The PDK used here is ASAP7 with modified .lib files: the timing, capacitance and power values were changed, while the .lef, .gds and wire RC files are unchanged. All results below are for the modified .lib, and differ from what the original PDK gives.

`src/rtl/prio_enc_8x3.sv`:
```
// 8-line request accumulator with a fixed or round-robin priority encoder and a
// valid/ready presentation stage; one grant per cycle when the consumer keeps up.
module prio_enc_8x3 (
  input  logic       clk,
  input  logic       rst,
  input  logic [7:0] req,
  input  logic       en,
  input  logic       rr,
  input  logic       out_ready,
  output logic [2:0] code,
  output logic       valid,
  output logic [7:0] pending,
  output logic       dup
);

  typedef enum logic {IDLE, PRESENT} state_t;

  state_t     state;
  logic [2:0] last;
  logic       grant;
  logic [2:0] sel;
  logic [7:0] clear;

  function automatic logic [2:0] sel_fixed(input logic [7:0] p);
    logic [2:0] s;
    s = 3'd0;
    for (int i = 0; i < 8; i++)
      if (p[i]) s = 3'(i);
    return s;
  endfunction

  // Walk from the lowest-priority slot (last itself) up to last-1; later hits
  // overwrite earlier ones, so the line nearest below last wins.
  function automatic logic [2:0] sel_rr(input logic [7:0] p, input logic [2:0] lst);
    logic [2:0] s;
    logic [2:0] idx;
    s = 3'd0;
    for (int k = 8; k >= 1; k--) begin
      idx = lst - 3'(k);
      if (p[idx]) s = idx;
    end
    return s;
  endfunction

  always_comb begin
    grant = en && (pending != 8'h00) && ((state == IDLE) || out_ready);
    sel   = rr ? sel_rr(pending, last) : sel_fixed(pending);
    clear = grant ? (8'h01 << sel) : 8'h00;
  end

  always_ff @(posedge clk) begin
    if (rst) begin
      state   <= IDLE;
      valid   <= 1'b0;
      code    <= 3'd0;
      pending <= 8'h00;
      dup     <= 1'b0;
      last    <= 3'd0;
    end else begin
      pending <= (pending & ~clear) | req;
      dup     <= |(req & pending & ~clear);
      if (grant) begin
        code  <= sel;
        last  <= sel;
        state <= PRESENT;
        valid <= 1'b1;
      end else if ((state == PRESENT) && out_ready) begin
        state <= IDLE;
        valid <= 1'b0;
      end
    end
  end

endmodule

```
`config.mk`:
```
export PLATFORM = asap7
export DESIGN_NAME = prio_enc_8x3
export DESIGN_NICKNAME = d
export VERILOG_FILES = /design/src/rtl/prio_enc_8x3.sv
export SDC_FILE = /design/constraint.sdc
export NUM_CORES = 1
export LEC_CHECK = 0
export ABC_AREA = 0
export BC_NLDM_LIB_FILES = /design/modified/asap7sc7p5t_AO_RVT_FF_nldm_211120.lib /design/modified/asap7sc7p5t_INVBUF_RVT_FF_nldm_220122.lib /design/modified/asap7sc7p5t_OA_RVT_FF_nldm_211120.lib /design/modified/asap7sc7p5t_SIMPLE_RVT_FF_nldm_211120.lib /design/modified/asap7sc7p5t_SEQ_RVT_FF_nldm_220123.lib
export BUFFER_PORTS_ARGS = -buffer_cell BUFx2_ASAP7_75t_R
export CAP_MARGIN = 0
export CORE_MARGIN = 1
export CORE_UTILIZATION = 39
export CORNER = BC
export CTS_BUF_LIST = BUFx4_ASAP7_75t_R BUFx8_ASAP7_75t_R
export DETAILED_ROUTE_END_ITERATION = 10
export GPL_TIMING_DRIVEN = 0
export PLACE_DENSITY_LB_ADDON = 0.3
export SLEW_MARGIN = 30
export SYNTH_ARGS = -nofsm -noshare
export SYNTH_HDL_FRONTEND = slang
export SYNTH_SLANG_ARGS = --single-unit
```
`constraint.sdc`:
```
# times in ps, capacitances in fF
create_clock -name clk -period 525 [get_ports clk]
set_input_delay 26.25 -clock clk [delete_from_list [all_inputs] [get_ports clk]]
set_output_delay 26.25 -clock clk [all_outputs]
set_load 5 [all_outputs]
```
`asap7_excerpts/config.mk`:
```
# Some lines of asap7/config.mk
# The design's config.mk overrides what is set with ?=.
export DONT_USE_CELLS          = *x1p*_ASAP7* *xp*_ASAP7*
export DONT_USE_CELLS          += SDF* ICG*
export IO_PLACER_H             ?= M4
export IO_PLACER_V             ?= M5
export MIN_ROUTING_LAYER       ?= M2
export MIN_CLK_ROUTING_LAYER   ?= M4
export MAX_ROUTING_LAYER       ?= M7
```
`asap7_excerpts/tech.lef`:
```
# Some lines of asap7/lef/asap7_tech_1x_201209.lef
LAYER M2
  TYPE ROUTING ;
  DIRECTION HORIZONTAL ;
  WIDTH 0.018 ;
  PITCH 0.045 0.036 ;
END M2
LAYER M3
  TYPE ROUTING ;
  DIRECTION VERTICAL ;
  PITCH 0.036 ;
  WIDTH 0.018 ;
END M3
LAYER M4
  TYPE ROUTING ;
  DIRECTION HORIZONTAL ;
  PITCH 0.048 ;
  WIDTH 0.024 ;
END M4
LAYER M5
  TYPE ROUTING ;
  DIRECTION VERTICAL ;
  PITCH 0.048 ;
  WIDTH 0.024 ;
END M5
LAYER M6
  TYPE ROUTING ;
  DIRECTION HORIZONTAL ;
  PITCH 0.064 ;
  WIDTH 0.032 ;
END M6
LAYER M7
  TYPE ROUTING ;
  DIRECTION VERTICAL ;
  PITCH 0.064 ;
  WIDTH 0.032 ;
  TYPE ROUTING ;
  DIRECTION VERTICAL ;
END M7
# Some lines of asap7/lef/asap7sc7p5t_28_R_1x_220121a.lef
SITE asap7sc7p5t
  CLASS CORE ;
  SIZE 0.054 BY 0.270 ;
END asap7sc7p5t
```
`asap7_excerpts/setRC.tcl`:
```
# Some lines of asap7/setRC.tcl
# kohm/um and fF/um, for estimates until the routed wires are extracted.
set_layer_rc -layer M2 -resistance 4.62311E-02 -capacitance 1.84542E-01
set_layer_rc -layer M3 -resistance 3.63251E-02 -capacitance 1.53955E-01
set_layer_rc -layer M4 -resistance 2.03083E-02 -capacitance 1.89434E-01
set_layer_rc -layer M5 -resistance 1.93005E-02 -capacitance 1.71593E-01
set_layer_rc -layer M6 -resistance 1.18619E-02 -capacitance 1.76146E-01
set_layer_rc -layer M7 -resistance 1.25311E-02 -capacitance 1.47030E-01
set_wire_rc -signal -resistance 3.23151E-02 -capacitance 1.73323E-01
set_wire_rc -clock -resistance 5.13971E-02 -capacitance 1.44549E-01
```
`asap7_excerpts/modified/cells.lib`:
```
/* Modified .lib (not the original ASAP7 values) */
/* An excerpt, not the whole library; the values are the modified ones that the flow read. Cells:
   for some kinds of gate, the type with the most total area after synthesis of run 1. It also
   covers part of the worst setup path after synthesis of run 1. Some of that path's arcs have their
   delay table, with only the index points near the path's slews and loads. Where several tables fit
   an arc's edges, the slowest sets its delay; tables that set no delay on this path are left out.
   Further tables are examples, with their first few index points only. All files have the units and
   conditions of the first. Other cells, attributes and tables are omitted. */
/* /design/modified/asap7sc7p5t_AO_RVT_FF_nldm_211120.lib (modified) */
library (asap7sc7p5t_AO_RVT_FF_nldm_211120) {
  delay_model : table_lookup;
  capacitive_load_unit (1,ff);
  leakage_power_unit : "1pW";
  time_unit : "1ps";
  voltage_unit : "1V";
  nom_voltage : 0.77;
  lu_table_template (delay_template_7x7_x1) {
    variable_1 : input_net_transition;
    variable_2 : total_output_net_capacitance;
  }
  power_lut_template (power_template_7x7_x1) {
    variable_1 : input_transition_time;
    variable_2 : total_output_net_capacitance;
  }
  cell (AO21x1_ASAP7_75t_R) {
    area : 0.08748;
    leakage_power () {
      value : 71.3531;
    }
    pin (Y) {
      direction : output;
      function : "(A1 * A2) + (B)";
      max_capacitance : 46.08;
      internal_power () {
        related_pin : "B";
        when : "(!A1 * !A2)";
        rise_power (power_template_7x7_x1) {
          index_1 ("5, 10, 20");
          index_2 ("0.72, 1.44, 2.88");
          values ( \
            "0.102142, 0.106947, 0.111114", \
            "0.0972372, 0.101191, 0.105504", \
            "0.0943656, 0.0979498, 0.102505" \
          );
        }
      }
    }
    pin (A1) {
      direction : input;
      capacitance : 0.638608;
    }
    pin (A2) {
      direction : input;
      capacitance : 0.653198;
    }
    pin (B) {
      direction : input;
      capacitance : 0.653497;
    }
  }
  cell (AO221x1_ASAP7_75t_R) {
    area : 0.1458;
    pin (Y) {
      direction : output;
      function : "(A1 * A2) + (B1 * B2) + (C)";
      max_capacitance : 46.08;
      timing () {
        related_pin : "A1";
        timing_sense : positive_unate;
        timing_type : combinational;
        when : "(A2 * B1 * !B2 * !C)";
        cell_fall (delay_template_7x7_x1) {
          index_1 ("5, 10");
          index_2 ("0.72, 1.44");
          values ( \
            "14.5399, 16.3473", \
            "15.2091, 17.0171" \
          );
        }
      }
    }
    pin (A1) {
      direction : input;
      capacitance : 0.54013;
    }
    pin (A2) {
      direction : input;
      capacitance : 0.504918;
    }
    pin (B1) {
      direction : input;
      capacitance : 0.587548;
    }
    pin (B2) {
      direction : input;
      capacitance : 0.553714;
    }
    pin (C) {
      direction : input;
      capacitance : 0.550444;
    }
  }
}
/* /design/modified/asap7sc7p5t_INVBUF_RVT_FF_nldm_220122.lib (modified) */
library (asap7sc7p5t_INVBUF_RVT_FF_nldm_211120) {
  lu_table_template (delay_template_7x7_x1) {
    variable_1 : input_net_transition;
    variable_2 : total_output_net_capacitance;
  }
  cell (BUFx2_ASAP7_75t_R) {
    area : 0.0729;
    leakage_power () {
      value : 60.0152;
    }
    pin (Y) {
      direction : output;
      function : "A";
      max_capacitance : 92.16;
    }
    pin (A) {
      direction : input;
      capacitance : 0.628976;
    }
  }
  cell (BUFx4f_ASAP7_75t_R) {
    area : 0.11664;
    pin (Y) {
      direction : output;
      function : "A";
      max_capacitance : 184.32;
      timing () {
        related_pin : "A";
        timing_sense : positive_unate;
        timing_type : combinational;
        cell_fall (delay_template_7x7_x1) {
          index_1 ("5, 10, 20, 40");
          index_2 ("2.88, 5.76, 11.52, 23.04");
          values ( \
            "11.9218, 13.9558, 17.4661, 23.9392", \
            "13.4899, 15.529, 19.0328, 25.5187", \
            "16.3362, 18.3344, 21.8522, 28.3002", \
            "20.5732, 22.7147, 26.3377, 32.9216" \
          );
        }
      }
    }
    pin (A) {
      direction : input;
      capacitance : 1.18805;
    }
  }
  cell (INVx1_ASAP7_75t_R) {
    area : 0.04374;
    leakage_power () {
      value : 25.4406;
    }
    pin (Y) {
      direction : output;
      function : "!A";
      max_capacitance : 46.08;
    }
    pin (A) {
      direction : input;
      capacitance : 0.724739;
    }
  }
  cell (INVx2_ASAP7_75t_R) {
    area : 0.05832;
    pin (Y) {
      direction : output;
      function : "!A";
      max_capacitance : 92.16;
      timing () {
        related_pin : "A";
        timing_sense : negative_unate;
        timing_type : combinational;
        cell_fall (delay_template_7x7_x1) {
          index_1 ("10, 20, 40");
          index_2 ("1.44, 2.88");
          values ( \
            "5.92423, 8.16228", \
            "7.44951, 10.4364", \
            "9.3489, 13.3855" \
          );
        }
      }
    }
    pin (A) {
      direction : input;
      capacitance : 1.39968;
    }
  }
}
/* /design/modified/asap7sc7p5t_OA_RVT_FF_nldm_211120.lib (modified) */
library (asap7sc7p5t_OA_RVT_FF_nldm_211120) {
  lu_table_template (delay_template_7x7_x1) {
    variable_1 : input_net_transition;
    variable_2 : total_output_net_capacitance;
  }
  power_lut_template (power_template_7x7_x1) {
    variable_1 : input_transition_time;
    variable_2 : total_output_net_capacitance;
  }
  cell (OA211x2_ASAP7_75t_R) {
    area : 0.11664;
    leakage_power () {
      value : 94.4882;
    }
    pin (Y) {
      direction : output;
      function : "(A1 * B * C) + (A2 * B * C)";
      max_capacitance : 92.16;
      internal_power () {
        related_pin : "C";
        when : "(!A1 * A2 * B)";
        rise_power (power_template_7x7_x1) {
          index_1 ("5, 10, 20");
          index_2 ("1.44, 2.88, 5.76");
          values ( \
            "0.166891, 0.171254, 0.177969", \
            "0.165343, 0.169559, 0.176332", \
            "0.163422, 0.166983, 0.16906" \
          );
        }
      }
    }
    pin (A1) {
      direction : input;
      capacitance : 0.649399;
    }
    pin (A2) {
      direction : input;
      capacitance : 0.684503;
    }
    pin (B) {
      direction : input;
      capacitance : 0.52442;
    }
    pin (C) {
      direction : input;
      capacitance : 0.536713;
    }
  }
  cell (OAI22x1_ASAP7_75t_R) {
    area : 0.1458;
    pin (Y) {
      direction : output;
      function : "(!A1 * !A2) + (!B1 * !B2)";
      max_capacitance : 46.08;
      timing () {
        related_pin : "A2";
        timing_sense : negative_unate;
        timing_type : combinational;
        when : "(!A1 * B1 * !B2)";
        cell_rise (delay_template_7x7_x1) {
          index_1 ("10, 20");
          index_2 ("0.72, 1.44, 2.88");
          values ( \
            "6.03181, 7.37202, 9.9858", \
            "7.54814, 9.27262, 12.1147" \
          );
        }
      }
    }
    pin (A1) {
      direction : input;
      capacitance : 1.43717;
    }
    pin (A2) {
      direction : input;
      capacitance : 1.60223;
    }
    pin (B1) {
      direction : input;
      capacitance : 1.32527;
    }
    pin (B2) {
      direction : input;
      capacitance : 1.49911;
    }
  }
}
/* /design/modified/asap7sc7p5t_SIMPLE_RVT_FF_nldm_211120.lib (modified) */
library (asap7sc7p5t_SIMPLE_RVT_FF_nldm_250407) {
  lu_table_template (delay_template_7x7) {
    variable_1 : input_net_transition;
    variable_2 : total_output_net_capacitance;
  }
  cell (AND2x2_ASAP7_75t_R) {
    area : 0.08748;
    cell_leakage_power : 94.1312;
    leakage_power () {
      value : 94.1312;
    }
    pin (Y) {
      direction : output;
      function : "(A * B)";
      max_capacitance : 92.16;
      timing () {
        related_pin : "A";
        timing_sense : positive_unate;
        timing_type : combinational;
        cell_fall (delay_template_7x7) {
          index_1 ("10, 20, 40");
          index_2 ("1.44, 2.88");
          values ( \
            "16.16, 18.3712", \
            "19.4194, 21.6316", \
            "24.58, 26.8898" \
          );
        }
      }
    }
    pin (A) {
      direction : input;
      capacitance : 0.667322;
    }
    pin (B) {
      direction : input;
      capacitance : 0.680873;
    }
  }
  cell (NAND2x1_ASAP7_75t_R) {
    area : 0.08748;
    cell_leakage_power : 40.8928;
    leakage_power () {
      value : 40.8928;
    }
    pin (Y) {
      direction : output;
      function : "(!A) + (!B)";
      max_capacitance : 46.08;
      timing () {
        related_pin : "A";
        timing_sense : negative_unate;
        timing_type : combinational;
        cell_rise (delay_template_7x7) {
          index_1 ("5, 10, 20");
          index_2 ("0.72, 1.44");
          values ( \
            "4.80806, 6.04946", \
            "5.82427, 7.07308", \
            "7.62247, 9.10836" \
          );
        }
      }
    }
    pin (A) {
      direction : input;
      capacitance : 1.02503;
    }
    pin (B) {
      direction : input;
      capacitance : 1.02652;
    }
  }
  cell (NOR2x1_ASAP7_75t_R) {
    area : 0.08748;
    cell_leakage_power : 47.7078;
    leakage_power () {
      value : 47.7078;
    }
    pin (Y) {
      direction : output;
      function : "(!A * !B)";
      max_capacitance : 46.08;
      timing () {
        related_pin : "A";
        timing_sense : negative_unate;
        timing_type : combinational;
        cell_rise (delay_template_7x7) {
          index_1 ("5, 10, 20");
          index_2 ("0.72, 1.44");
          values ( \
            "5.4229, 6.93272", \
            "6.39697, 7.95498", \
            "7.65188, 9.50947" \
          );
        }
      }
    }
    pin (A) {
      direction : input;
      capacitance : 1.05676;
    }
    pin (B) {
      direction : input;
      capacitance : 1.07106;
    }
  }
  cell (OR3x1_ASAP7_75t_R) {
    area : 0.08748;
    cell_leakage_power : 52.4208;
    leakage_power () {
      value : 52.4208;
    }
    pin (Y) {
      direction : output;
      function : "(A) + (B) + (C)";
      max_capacitance : 46.08;
      timing () {
        related_pin : "C";
        timing_sense : positive_unate;
        timing_type : combinational;
        cell_fall (delay_template_7x7) {
          index_1 ("5, 10, 20");
          index_2 ("0.72, 1.44, 2.88");
          values ( \
            "16.5884, 18.7448, 22.3226", \
            "17.3313, 19.4868, 23.0637", \
            "18.7616, 20.9072, 24.4857" \
          );
        }
      }
    }
    pin (A) {
      direction : input;
      capacitance : 0.562178;
    }
    pin (B) {
      direction : input;
      capacitance : 0.527341;
    }
    pin (C) {
      direction : input;
      capacitance : 0.55579;
    }
  }
  cell (XNOR2x2_ASAP7_75t_R) {
    area : 0.16038;
    cell_leakage_power : 155.909;
    leakage_power () {
      value : 155.909;
    }
    pin (Y) {
      direction : output;
      function : "(A * B) + (!A * !B)";
      max_capacitance : 92.16;
      timing () {
        related_pin : "A";
        timing_sense : non_unate;
        timing_type : combinational;
        cell_rise (delay_template_7x7) {
          index_1 ("5, 10");
          index_2 ("1.44, 2.88, 5.76");
          values ( \
            "13.4779, 14.9518, 17.5978", \
            "14.229, 15.7063, 18.3496" \
          );
        }
      }
    }
    pin (A) {
      direction : input;
      capacitance : 1.23375;
    }
    pin (B) {
      direction : input;
      capacitance : 1.15635;
    }
  }
}
/* /design/modified/asap7sc7p5t_SEQ_RVT_FF_nldm_220123.lib (modified) */
library (asap7sc7p5t_SEQ_RVT_FF_nldm_220123) {
  lu_table_template (delay_template_7x7) {
    variable_1 : input_net_transition;
    variable_2 : total_output_net_capacitance;
  }
  power_lut_template (passive_power_template_7x1) {
    variable_1 : input_transition_time;
  }
  cell (DFFHQNx1_ASAP7_75t_R) {
    area : 0.2916;
    leakage_power () {
      value : 93.4328;
    }
    pin (QN) {
      direction : output;
      function : "IQN";
      max_capacitance : 46.08;
      timing () {
        related_pin : "CLK";
        timing_sense : non_unate;
        timing_type : rising_edge;
        cell_rise (delay_template_7x7) {
          index_1 ("5, 10");
          index_2 ("1.44, 2.88, 5.76, 11.52");
          values ( \
            "22.6226, 25.9451, 31.5062, 41.2408", \
            "23.5578, 26.884, 32.4577, 42.2002" \
          );
        }
      }
    }
    pin (CLK) {
      direction : input;
      capacitance : 0.558551;
      internal_power () {
        when : "(!D * !QN)";
        fall_power (passive_power_template_7x1) {
          index_1 ("5, 10, 20");
          values ( \
            "0.459861, 0.456149, 0.452845" \
          );
        }
      }
    }
    pin (D) {
      direction : input;
      capacitance : 0.664844;
    }
    ff (IQN,IQNN) {
      clocked_on : "CLK";
      next_state : "!D";
    }
  }
}
```
# results with the modified .lib
# ---- Word-level counts from Yosys, hierarchy flattened
# Cells that the tools add are included.
dict set report classes {
  n_addsub 7
  order_cmp 8
  shift 1
  n_mux 35
  n_bitwise 6
  n_reduce_logical 7
}
# cell count
set ops {}
lappend ops {{$mux 3} 15}
lappend ops {{$lt 3x4->1 const B} 8}
lappend ops {{$and 8x8->8} 3}
lappend ops {{$bmux 1 s3} 8}
lappend ops {{$sub 3x3->3 const B} 4}
lappend ops {{$mux 1} 11}
lappend ops {{$mux 8} 1}
lappend ops {{$not 8->8} 1}
lappend ops {{$or 8x8->8} 1}
lappend ops {{$reduce_bool 8->1} 1}
lappend ops {{$reduce_or 8->1} 1}
lappend ops {{$shl 1x3->8 const A} 1}
lappend ops {{$sub 3x2->3 const B} 2}
lappend ops {{$logic_and 1x1->1} 3}
lappend ops {{$sub 3x1->3 const B} 1}
lappend ops {{$reduce_bool 2->1} 1}
lappend ops {{$logic_or 1x1->1} 1}
lappend ops {{$not 1->1} 1}
dict set report word_totals {
  register_bits 13
  inputBits 13
  output_inout_bits 13
}

# ---- Depth between registers and ports, before layout
# Gate-level depths: netlist of run 1.
dict set report logic_depth {
  depth_word 16
  mapped_depth 13
  depth_no_buf 11
}

# ---- Worst setup path after synthesis of run 1
# OpenSTA, ideal clock, no wires.
dict set report synth_path {
  path_kind {register to register}
  startpoint {register last[0]}
  endpoint {register dup}
  setup_time_ps 9.1
  t_arrival_ps 216.7
  path_slack_ps 299.2
  stages_incl_launch_ff 13
  n_path_buf 1
  cell_sequence {DFFHQNx1 INVx2 BUFx4f OA211x2 OR3x1 OA21x2 AO221x1 AND3x1 OR3x1 AND2x2 AO21x1 OAI22x1 OA31x2}
}
dict set report synth_via {
  elab_chain_len 16
  elab_cells_between_ends 37
  cone_classes {add/sub (7); shift (1); mux (26); bitwise (2); reduce/logical (1)}
}
# element line_no
set synth_rtl {}
lappend synth_rtl {{start: declaration} 19} ;# logic [2:0] last;
lappend synth_rtl {{start signal: assignment} 64} ;# last <= sel;
lappend synth_rtl {{$sub 3x3->3 / $bmux 1 s3 (equally long branches)} {39, 40}}
lappend synth_rtl {{$bmux 1 s3 / $mux 1 (equally long branches)} 40} ;# if (p[idx]) s = idx;
lappend synth_rtl {{$mux 1 (not written as such) / $mux 3 (equally long branches)} 40}
lappend synth_rtl {{$mux 3 (6 in a row)} 40}
lappend synth_rtl {{$mux 3 (*)} 40}
lappend synth_rtl {{$mux 3 (*)} 47} ;# sel = rr ? sel_rr(pending, last) : sel_fixed(pending);
lappend synth_rtl {{$shl 1x3->8 (*)} 48} ;# clear = grant ? (8'h01 << sel) : 8'h00;
lappend synth_rtl {{$mux 8 (*)} 48}
lappend synth_rtl {{$not 8->8 (*)} 61} ;# dup <= |(req & pending & ~clear);
lappend synth_rtl {{$and 8x8->8 (*)} 61}
lappend synth_rtl {{$reduce_or 8->1 (*)} 61}
lappend synth_rtl {{end signal: assignment} 61}
lappend synth_rtl {{end: declaration} 13} ;# output logic dup
# Mark *: on every way between the ends. The rest lies on a longest branch, timed or not. The select of a mux whose other input is x is not followed.
# A chain may end at the register's enable or synchronous reset.

# ---- Worst setup path in the final report of run 1
# Same ends and word-level chain as after synthesis.

# ---- Cells and area after synthesis of run 1, for the excerpt's cell types
# cell_type count total_area_um2
set synth_cell_usage {}
lappend synth_cell_usage {DFFHQNx1 13 3.791}
lappend synth_cell_usage {OA211x2 21 2.449}
lappend synth_cell_usage {AO21x1 16 1.400}
lappend synth_cell_usage {NAND2x1 14 1.225}
lappend synth_cell_usage {AND2x2 11 0.962}
lappend synth_cell_usage {OR3x1 11 0.962}
lappend synth_cell_usage {XNOR2x2 6 0.962}
lappend synth_cell_usage {INVx1 20 0.875}
lappend synth_cell_usage {AO221x1 3 0.437}
lappend synth_cell_usage {NOR2x1 5 0.437}
lappend synth_cell_usage {BUFx2 5 0.364}
lappend synth_cell_usage {INVx2 5 0.292}
lappend synth_cell_usage {OAI22x1 2 0.292}
lappend synth_cell_usage {BUFx4f 1 0.117}
lappend synth_cell_usage {{other types (23)} 68 8.558}
lappend synth_cell_usage {total 201 23.124}

# ---- Cell delays on the worst setup path before layout of run 1
# OpenSTA, ideal clock, no wires.
dict set report synth_launch {
  path_kind {register to register}
  launch_clk_at_ps 0.0
}
# cell_type pins edge_in_out in_slew_ps output_load_fF arc_delay_ps out_arrival_ps
set synth_arcs {}
lappend synth_arcs {DFFHQNx1 CLK->QN rise->rise 0.0 5.33 29.7 29.7}
lappend synth_arcs {INVx2 A->Y rise->fall 24.1 2.24 9.6 39.3}
lappend synth_arcs {BUFx4f A->Y fall->fall 11.6 10.95 19.1 58.5}
lappend synth_arcs {OA211x2 C->Y fall->fall 15.7 2.67 22.5 81.0}
lappend synth_arcs {OR3x1 C->Y fall->fall 9.8 2.41 21.9 102.8}
lappend synth_arcs {OA21x2 B->Y fall->fall 14.0 2.34 11.4 114.2}
lappend synth_arcs {AO221x1 A1->Y fall->fall 7.1 0.75 14.9 129.1}
lappend synth_arcs {AND3x1 C->Y fall->fall 6.4 1.87 14.6 143.7}
lappend synth_arcs {OR3x1 C->Y fall->fall 11.3 1.68 20.3 163.9}
lappend synth_arcs {AND2x2 A->Y fall->fall 11.1 2.33 17.9 181.8}
lappend synth_arcs {AO21x1 A2->Y fall->fall 9.2 2.72 14.3 196.2}
lappend synth_arcs {OAI22x1 A2->Y fall->rise 11.8 1.39 7.6 203.8}
lappend synth_arcs {OA31x2 A3->Y rise->rise 13.0 0.66 12.9 216.7}
dict set report synth_path_end {
  t_arrival_ps 216.7
  required_ps 515.9
  path_slack_ps 299.2
}

# results with the modified .lib
==> impl_metrics.tcl, run 1 <==
set metrics [dict create \
    outcome "complete, no violations" \
    area_delta_synth_final_pct 16.4 \
    initial_utilization 0.399 \
    diodes 0 \
    die_area_um2 94.1 \
    cp.required_ps 557 \
    wl_per_cell_um 1.82 \
    route.final.wire_length_um 519 \
    crit_family "simple AND/OR/NAND/NOR gates" \
    cts-root-buf "BUFx4" \
    synth_xor_xnor_area_share 0.0555 \
    slew_viol_final 0 \
    synth_comb_area_leader "compound AO/OA/AOI/OAI gates" \
    syn-instance-count 201 \
    max_stage_delay_ps 34 \
    ios 26 \
    ir_drop_mv 0.993 \
    finalNetCount 243 \
    cts_buffer_depth 2 \
    grtUsageTotal 0.0671 \
    leakage_nw 13.0 \
    grt_max_degree 11 \
    fin_area_um2 26.9 \
    dr_wl_m3_um 255 \
    place_area_um2 26.5 \
    skew_ps 1.57 \
    grt_pass1_vias 1821 \
    place.port_buffers 24 \
    worst_pin_slew_ps 39.2 \
    vias 1990 \
    fin_ws_ps 280 \
    fmax_ghz 4.08 \
    post-route-drc-count 0 \
    hold_class "input port to flop" \
    layout-drive-gt1-share 0.489 \
    final_cells 285 \
    yosysWarnings 1 \
    synth_seq_cells 13 \
    die_w_um 9.70 \
    synth-compound-area-share 0.470 \
    coreArea_um2 58.0 \
    netlist_area_um2 23.1 \
    place_congestion 0.538 \
    core.rowCount 28 \
    period_needed_ps 245 \
    period_share 0.467 \
    place_ws_ps 283 \
    h-tree-depth 1 \
    hold_start "req[6]" \
    fill_cells 325 \
    seq_area_frac_synth 0.164 \
    cap_violations 0 \
    clock_sinks 13 \
    die_h_um 9.70 \
    syn-num-nets 214 \
    crit_chain "BUFx2 > OA211x2 > OR3x1 > NAND2x1 > AO221x1 > AND3x1 > OR3x1 > AND2x2 > AOI211x1 > OR4x1 > OA31x2" \
    critPathKind "flop to flop" \
    ctsResizeCount 0 \
    cp_num_buf_inv 1 \
    m2Wirelength_um 224 \
    startpoint "last[0]" \
    layout_common_cells "BUFx2, OA211x2, OA21x2" \
    reg2reg_from "last[0]" \
    dr_wl_m4_um 31 \
    synthAdderAreaFrac 0 \
    cts.clk_slew.worst_paths_ps 13 \
    syn_avg_cell_area_um2 0.115 \
    antenna_left 0 \
    cp-start-kind "flop" \
    grt_overflow 0 \
    finalHoldViolations 0 \
    tritoncts "built" \
    total_power_w 0.000217 \
    synth_cell_types 37 \
    postCtsSetupBuffers 0 \
    drt-initial-drc-count 44 \
    relSlewSlack 0.877 \
    worstPathArrival_ps 277 \
    crit_path_end_kind "flop" \
    grt_pass1_wl_um 841 \
    critical-path-slowest-cell "DFFHQNx1" \
    cts_made_buffers 3 \
    layout_commonest_cell "BUFx2" \
    dp_hpwl_um 420 \
    setup_tns_ps 0 \
    clkLatencyLatePin_ps 35 \
    drt-vias-per-instance 6.98 \
    rsz0062_at_grt "no" \
    critPathMostFrequentCell "OR3x1" \
    dp.cells 281 \
    yosys.area_share.simple 0.218 \
    ctsHoldBuffers 0 \
    setup_violations 0 \
    power_density_nw_per_um2 8080 \
    first_pass_iters 4 \
    worstPathMaxFanout 10 \
]
==> final timing paths <==
kind                              endpoint  slack [ps]  cells after the start
worst min-delay path            pending[6]           6                      2
worst max register to register         dup         280                     11
worst max-delay path                   dup         280                     11
worst min register to register       state          31                      2
==> layout make-up <==
class / instances / area (µm²) / area share
Buffer: 9 / 0.977 / 0.0363
Clock buffer: 4 / 0.408 / 0.0152
Inverter: 25 / 1.17 / 0.0433
Multi-Input combinational cell: 154 / 17.2 / 0.639
Sequential cell: 13 / 3.79 / 0.141
Tap cell: 56 / 1.63 / 0.0607
Timing Repair Buffer: 24 / 1.75 / 0.0650
==> per-stage QoR <==
step	utilization	hold slack, ps
detailed placement	0.457	30.6
global route	0.464	6.27
global placement	0.457	30.4
floorplan	-	29.9
finish	0.464	6.45
CTS	0.464	6.64
==> registers in the layout, indices dropped and copies added (netlist names) <==
name     count
pending      8
last         3
dup          1
state        1
==> worst reg2reg max path, stage by stage, from the launching register on <==
cell      delay, ps
DFFHQNx1         34
BUFx2            30
OA211x2          26
OR3x1            24
NAND2x1          10
AO221x1          16
AND3x1           22
OR3x1            15
AND2x2           19
AOI211x1         10
OR4x1            25
OA31x2           12
==> cell families after synthesis <==
group,count (synthesis)
xor gates and xnor gates,8
AOI/OAI and AO/OA,91
DFF,13
buffers and inverters,34
and+or+nand+nor,55
==> Yosys cell counts <==
| library cell | instances | area share |
|---|---|---|
| XNOR2x2 | 6 | 0.042 |
| OA21x2 | 21 | 0.093 |
| AO221x1 | 3 | 0.019 |
| INVx1 | 20 | 0.038 |
| OAI21x1 | 5 | 0.025 |
| AOI22x1 | 1 | 0.0063 |
| OR4x1 | 2 | 0.0088 |
| AND2x2 | 11 | 0.042 |
| BUFx3 | 1 | 0.0038 |
| NAND2x1 | 14 | 0.053 |
| AOI221x1 | 4 | 0.035 |
| AO21x2 | 1 | 0.0044 |
| OAI22x1 | 2 | 0.013 |
| AOI211x1 | 4 | 0.030 |
| AO22x1 | 2 | 0.011 |
| AO21x1 | 16 | 0.061 |
| DFFHQNx1 | 13 | 0.16 |
| NOR2x1 | 5 | 0.019 |
| INVx2 | 5 | 0.013 |
| OR3x1 | 11 | 0.042 |
| OA22x2 | 1 | 0.0063 |
| AND2x4 | 1 | 0.0063 |
| OA222x2 | 2 | 0.015 |
| OR3x2 | 1 | 0.0044 |
| BUFx4f | 1 | 0.0050 |
| AND4x1 | 2 | 0.0088 |
| AND3x1 | 4 | 0.015 |
| NOR3x1 | 1 | 0.0069 |
| OR2x2 | 2 | 0.0076 |
| AND5x1 | 1 | 0.0050 |
| BUFx2 | 5 | 0.016 |
| BUFx6f | 1 | 0.0063 |
| AOI21x1 | 7 | 0.035 |
| OA211x2 | 21 | 0.11 |
| BUFx12f | 1 | 0.011 |
| OA31x2 | 1 | 0.0095 |
| XOR2x2 | 2 | 0.014 |
==> power by group <==
part | switching [W] | internal [W] | leakage, nW
clock | 0.0000133 | 0.0000107 | 0.210
combinational | 0.000100 | 0.0000613 | 11.5
sequential | 0.00000534 | 0.0000264 | 1.27
total | 0.000119 | 0.0000984 | 13.0
==> per-layer routing <==
metal,global-route usage,part of all wire
M2,0.159,0.43
M3,0.136,0.49
M4,0.0190,0.060
M5,0.00880,0.015
M6,0,0
M7,0,0
Note: power is estimated with default switching activity, not from simulation.
==> run 2: changes to the inputs <==
==> constraint.sdc (replaced) <==
# times in ps, capacitances in fF
create_clock -name clk -period 230 [get_ports clk]
set_input_delay 11.5 -clock clk [delete_from_list [all_inputs] [get_ports clk]]
set_output_delay 11.5 -clock clk [all_outputs]
set_load 5 [all_outputs]
# results with the modified .lib
==> impl_metrics.tcl, run 2 (same netlist as run 1, synthesis figures left out) <==
set metrics [dict create \
    rsz0062_at_grt "yes" \
    layout-drive-gt1-share 0.550 \
    coreArea_um2 58.0 \
    place_ws_ps -11.7 \
    cts-root-buf "BUFx4" \
    ios 26 \
    relSlewSlack 0.875 \
    layout_commonest_cell "BUFx2" \
    leakage_nw 14.2 \
    route.final.wire_length_um 550 \
    power_density_nw_per_um2 17900 \
    period_needed_ps 235 \
    h-tree-depth 1 \
    dr_wl_m3_um 276 \
    area_delta_synth_final_pct 24.7 \
    first_pass_iters 2 \
    initial_utilization 0.399 \
    grt_pass1_wl_um 884 \
    multi_input_area_um2 17.3 \
    fill_cells 318 \
    grtUsageTotal 0.0702 \
    period_share 1.02 \
    failed_checks "negative setup slack" \
    cts_made_buffers 3 \
    fin_area_um2 28.8 \
    drt-vias-per-instance 7.06 \
    grt_max_degree 11 \
    place_area_um2 26.5 \
    die_area_um2 94.1 \
    fmax_ghz 4.26 \
    setup_tns_ps -4.84 \
    slew_viol_final 0 \
    m2Wirelength_um 227 \
    total_power_w 0.000515 \
    wl_per_cell_um 1.80 \
    cp.required_ps 262 \
    clock_sinks 13 \
    finalHoldViolations 0 \
    vias 2154 \
    cp-start-kind "flop" \
    cts.clk_slew.worst_paths_ps 13 \
    dp.cells 281 \
    worst_pin_slew_ps 40.0 \
    grt_overflow 0 \
    skew_ps 1.51 \
    critPathKind "flop to flop" \
    clkLatencyLatePin_ps 35 \
    core.rowCount 28 \
    dr_wl_m4_um 37 \
    diodes 0 \
    tritoncts "built" \
    largest_register "pending" \
    layout_common_cells "BUFx2, OA211x2, OA21x2" \
    cap_violations 0 \
    reg2reg_slack_ps -5 \
    die_w_um 9.70 \
    outcome "finished, violations left" \
    worstPathMaxFanout 8 \
    largest_reg_flops 8 \
    dp_hpwl_um 420 \
    seq_area_um2 3.81 \
    grt_pass1_vias 1927 \
    ir_drop_mv 2.34 \
    final_cells 305 \
    place.port_buffers 24 \
    fin_ws_ps -4.84 \
    worstPathArrival_ps 267 \
    setup_violations 1 \
    place_congestion 0.538 \
    cts_buffer_depth 2 \
    antenna_left 0 \
    reg.largest.list "pending: 8 flops, last: 3 flops" \
    post-route-drc-count 0 \
    hold_class "input port to flop" \
    die_h_um 9.70 \
    crit_path_end_kind "flop" \
    drt-initial-drc-count 29 \
    finalNetCount 263 \
]
run 2: changes by cell type in the layout (fill, tap and decap cells not counted):
cell / previous run / this run
BUFx2: 29 / 40
NAND2x1: 14 / 12
AO21x1: 16 / 14
DFFHQNx2: 0 / 1
NAND2x2: 0 / 2
BUFx3: 1 / 7
DFFHQNx1: 13 / 12
BUFx6f: 1 / 4
AO21x2: 1 / 3
run 2: where the power goes:
part           internal (W)  switching [W]   total, W  leakage (nW)
combinational      0.000152       0.000236   0.000388          12.7
sequential        0.0000605      0.0000119  0.0000724          1.30
clock             0.0000244      0.0000304  0.0000549         0.210
run 2: critical path, stage by stage (launching register included):
cell and delay (ps):
DFFHQNx1 24, BUFx6f 15, BUFx12f 14, NAND2x2 4
OA211x2 21, OR3x2 24, AND3x1 12, OR3x1 15
AO221x1 14, AO21x2 15, AND2x4 17, OA211x2 15
OR4x1 23, OA31x2 12
run 2: layout make-up:
class                           count  share of cell area
Tap cell                           56              0.0566
Buffer                              9              0.0359
Sequential cell                    13               0.132
Inverter                           25              0.0404
Multi-Input combinational cell    154               0.601
Timing Repair Buffer               44               0.120
Clock buffer                        4              0.0142
run 2: stage by stage:
step / utilization / hold WS, ps
2_1_floorplan: - / 15.9
3_3_place_gp: 0.457 / 27.6
3_5_place_dp: 0.457 / 27.7
4_1_cts: 0.494 / 2.98
5_1_grt: 0.497 / 3.24
6_report: 0.497 / 2.85
run 2: routing by layer:
metal,GRT usage,up-vias,share of wire
M3,0.144,112,0.50
M1,-,835,-
M6,0,0,0
M4,0.0198,16,0.067
M7,0,-,0
M5,0.0106,0,0.016
M2,0.163,1191,0.41
run 2: path summary, 6_finish.rpt:
check                                 from    endpoint  depth (start not counted)
worst max-delay path               last[1]         dup                         13
worst min-delay path                req[6]  pending[6]                          3
worst max register to register     last[1]         dup                         13
worst min register to register  pending[2]  pending[2]                          2
run 2: what timing repair did:
action / CTS / global route
setup buffers: 4 / 2
pin swaps: 14 / 5
gates resized for setup: 6 / 3
hold endpoints to repair: 10 / 0
setup endpoints to repair: 1 / 4
hold buffers: 14 / 0
gates cloned: 1 / 0
==> run 3: changes to the inputs <==
==> constraint.sdc (replaced) <==
# times in ps, capacitances in fF
create_clock -name clk -period 230 [get_ports clk]
set_input_delay 0 -clock clk [delete_from_list [all_inputs] [get_ports clk]]
set_output_delay 0 -clock clk [all_outputs]
set_load 5 [all_outputs]
# results with the modified .lib
==> impl_metrics.tcl, run 3 (same netlist as run 1, synthesis figures left out) <==
set metrics [dict create \
    fmax_ghz 4.27 \
    largest_register "pending" \
    reg2reg_slack_ps -4 \
    ios 26 \
    power_density_nw_per_um2 17500 \
    area_delta_synth_final_pct 28.8 \
    r2r-end "dup" \
    period_share 1.02 \
    cap_violations 0 \
    reg2regPathDepth 12 \
    crit_chain "BUFx6f > BUFx3 > OA211x2 > AO21x1 > AO21x1 > OR3x1 > AO221x1 > AO21x2 > AND2x4 > OA211x2 > OR4x1 > OA31x2" \
    antenna_left 0 \
    drt-initial-drc-count 40 \
    max_stage_delay_ps 24 \
    outcome "finished, violations left" \
    h-tree-depth 1 \
    setup_violations 1 \
    final_cells 317 \
    critical-path-slowest-cell "OR4x1" \
    layout_common_cells "BUFx2, OA211x2, OA21x2" \
    wl_per_cell_um 1.78 \
    diodes 0 \
    grt_overflow 0 \
    reg2reg_from "last[1]" \
    place.port_buffers 24 \
    core.rowCount 28 \
    grt_max_degree 11 \
    finalHoldViolations 0 \
    dp.cells 281 \
    initial_utilization 0.399 \
    die_h_um 9.70 \
    reg.largest.list "pending: 8 flops, last: 3 flops" \
    worstPathArrival_ps 266 \
    drt-vias-per-instance 6.95 \
    place_area_um2 26.5 \
    cts.clk_slew.worst_paths_ps 13 \
    cp_num_buf_inv 2 \
    clkLatencyLatePin_ps 35 \
    worst_pin_slew_ps 39.6 \
    dp_hpwl_um 420 \
    crit_family "compound AO/OA/AOI/OAI gates" \
    finalNetCount 275 \
    grt_pass1_wl_um 912 \
    skew_ps 1.45 \
    cp-start-kind "flop" \
    tritoncts "built" \
    hold_start "req[4]" \
    period_needed_ps 234 \
    crit_path_end_kind "flop" \
    cp.required_ps 262 \
    fin_area_um2 29.8 \
    die_w_um 9.70 \
    worstPathMaxFanout 10 \
    rsz0062_at_grt "yes" \
    path_depth 12 \
    grtUsageTotal 0.0725 \
    critPathKind "flop to flop" \
    min_path_cells 4 \
    grt_pass1_vias 2003 \
    ir_drop_mv 2.35 \
    leakage_nw 14.7 \
    first_pass_iters 4 \
    setup_tns_ps -4.16 \
    hold_class "input port to flop" \
    coreArea_um2 58.0 \
    layout-drive-gt1-share 0.575 \
    die_area_um2 94.1 \
    clock_sinks 13 \
    cts_made_buffers 3 \
    relSlewSlack 0.876 \
    place_congestion 0.538 \
    hold_path_end "pending[4]" \
    largest_reg_flops 8 \
    fin_ws_ps -4.16 \
    failed_checks "negative setup slack" \
    cts-root-buf "BUFx4" \
    post-route-drc-count 0 \
    vias 2204 \
    whs_ps 2.51 \
    route.final.wire_length_um 563 \
    layout_commonest_cell "BUFx2" \
    cts_buffer_depth 2 \
    slew_viol_final 0 \
]
## run 3: power by group
part / switching [W] / internal, W
Sequential: 0.0000119 / 0.0000605
Clock: 0.0000307 / 0.0000244
Combinational: 0.000239 / 0.000155
## run 3: metrics by stage
step | utilization | setup WS [ps] | total power (W)
final | 0.514 | -4.16 | 0.000521
after global routing | 0.514 | -8.42 | 0.000541
after CTS | 0.509 | -2.35 | 0.000513
after detailed placement | 0.457 | -11.7 | 0.000440
after global placement | 0.457 | -12.8 | 0.000439
after floorplan | - | 4.17 | 0.000396
## run 3: worst max path at each step
stage	start	end
global placement	last[0]	dup
CTS	last[1]	dup
global route	last[1]	dup
floorplan	last[0]	dup
finish	last[1]	dup
detailed placement	last[0]	dup
## run 3: final cells by class
| type | instances | area (µm²) |
|---|---|---|
| clock buffers | 4 | 0.408 |
| multi-input cells | 154 | 17.4 |
| inverters | 25 | 1.17 |
| flip-flops and latches | 13 | 3.81 |
| fillers | 310 | 28.2 |
| plain buffers | 9 | 1.04 |
| repair buffers | 56 | 4.33 |
| well taps | 56 | 1.63 |
## run 3: timing repair
action | CTS | global route
resized for setup | 6 | 5
pin swaps | 14 | 6
hold endpoints to repair | 11 | 0
hold buffers | 26 | 0
cloned | 1 | 0
setup buffers | 4 | 2
endpoints found under the setup margin | 1 | 5
## run 3: metal layers
layer | share of wire | global-route usage | routed length, µm | vias to the layer above
M4 | 0.080 | 0.0207 | 45 | 16
M2 | 0.40 | 0.165 | 224 | 1213
M3 | 0.50 | 0.152 | 283 | 116
M5 | 0.016 | 0.0106 | 9 | 0
M7 | 0 | 0 | 0 | -
M6 | 0 | 0 | 0 | 0
M1 | - | - | - | 859
## run 3: tightest hold or removal path, cell delays in order
cell and delay [ps]:
BUFx2 10, BUFx2 12, BUFx2 12, OA21x2 11
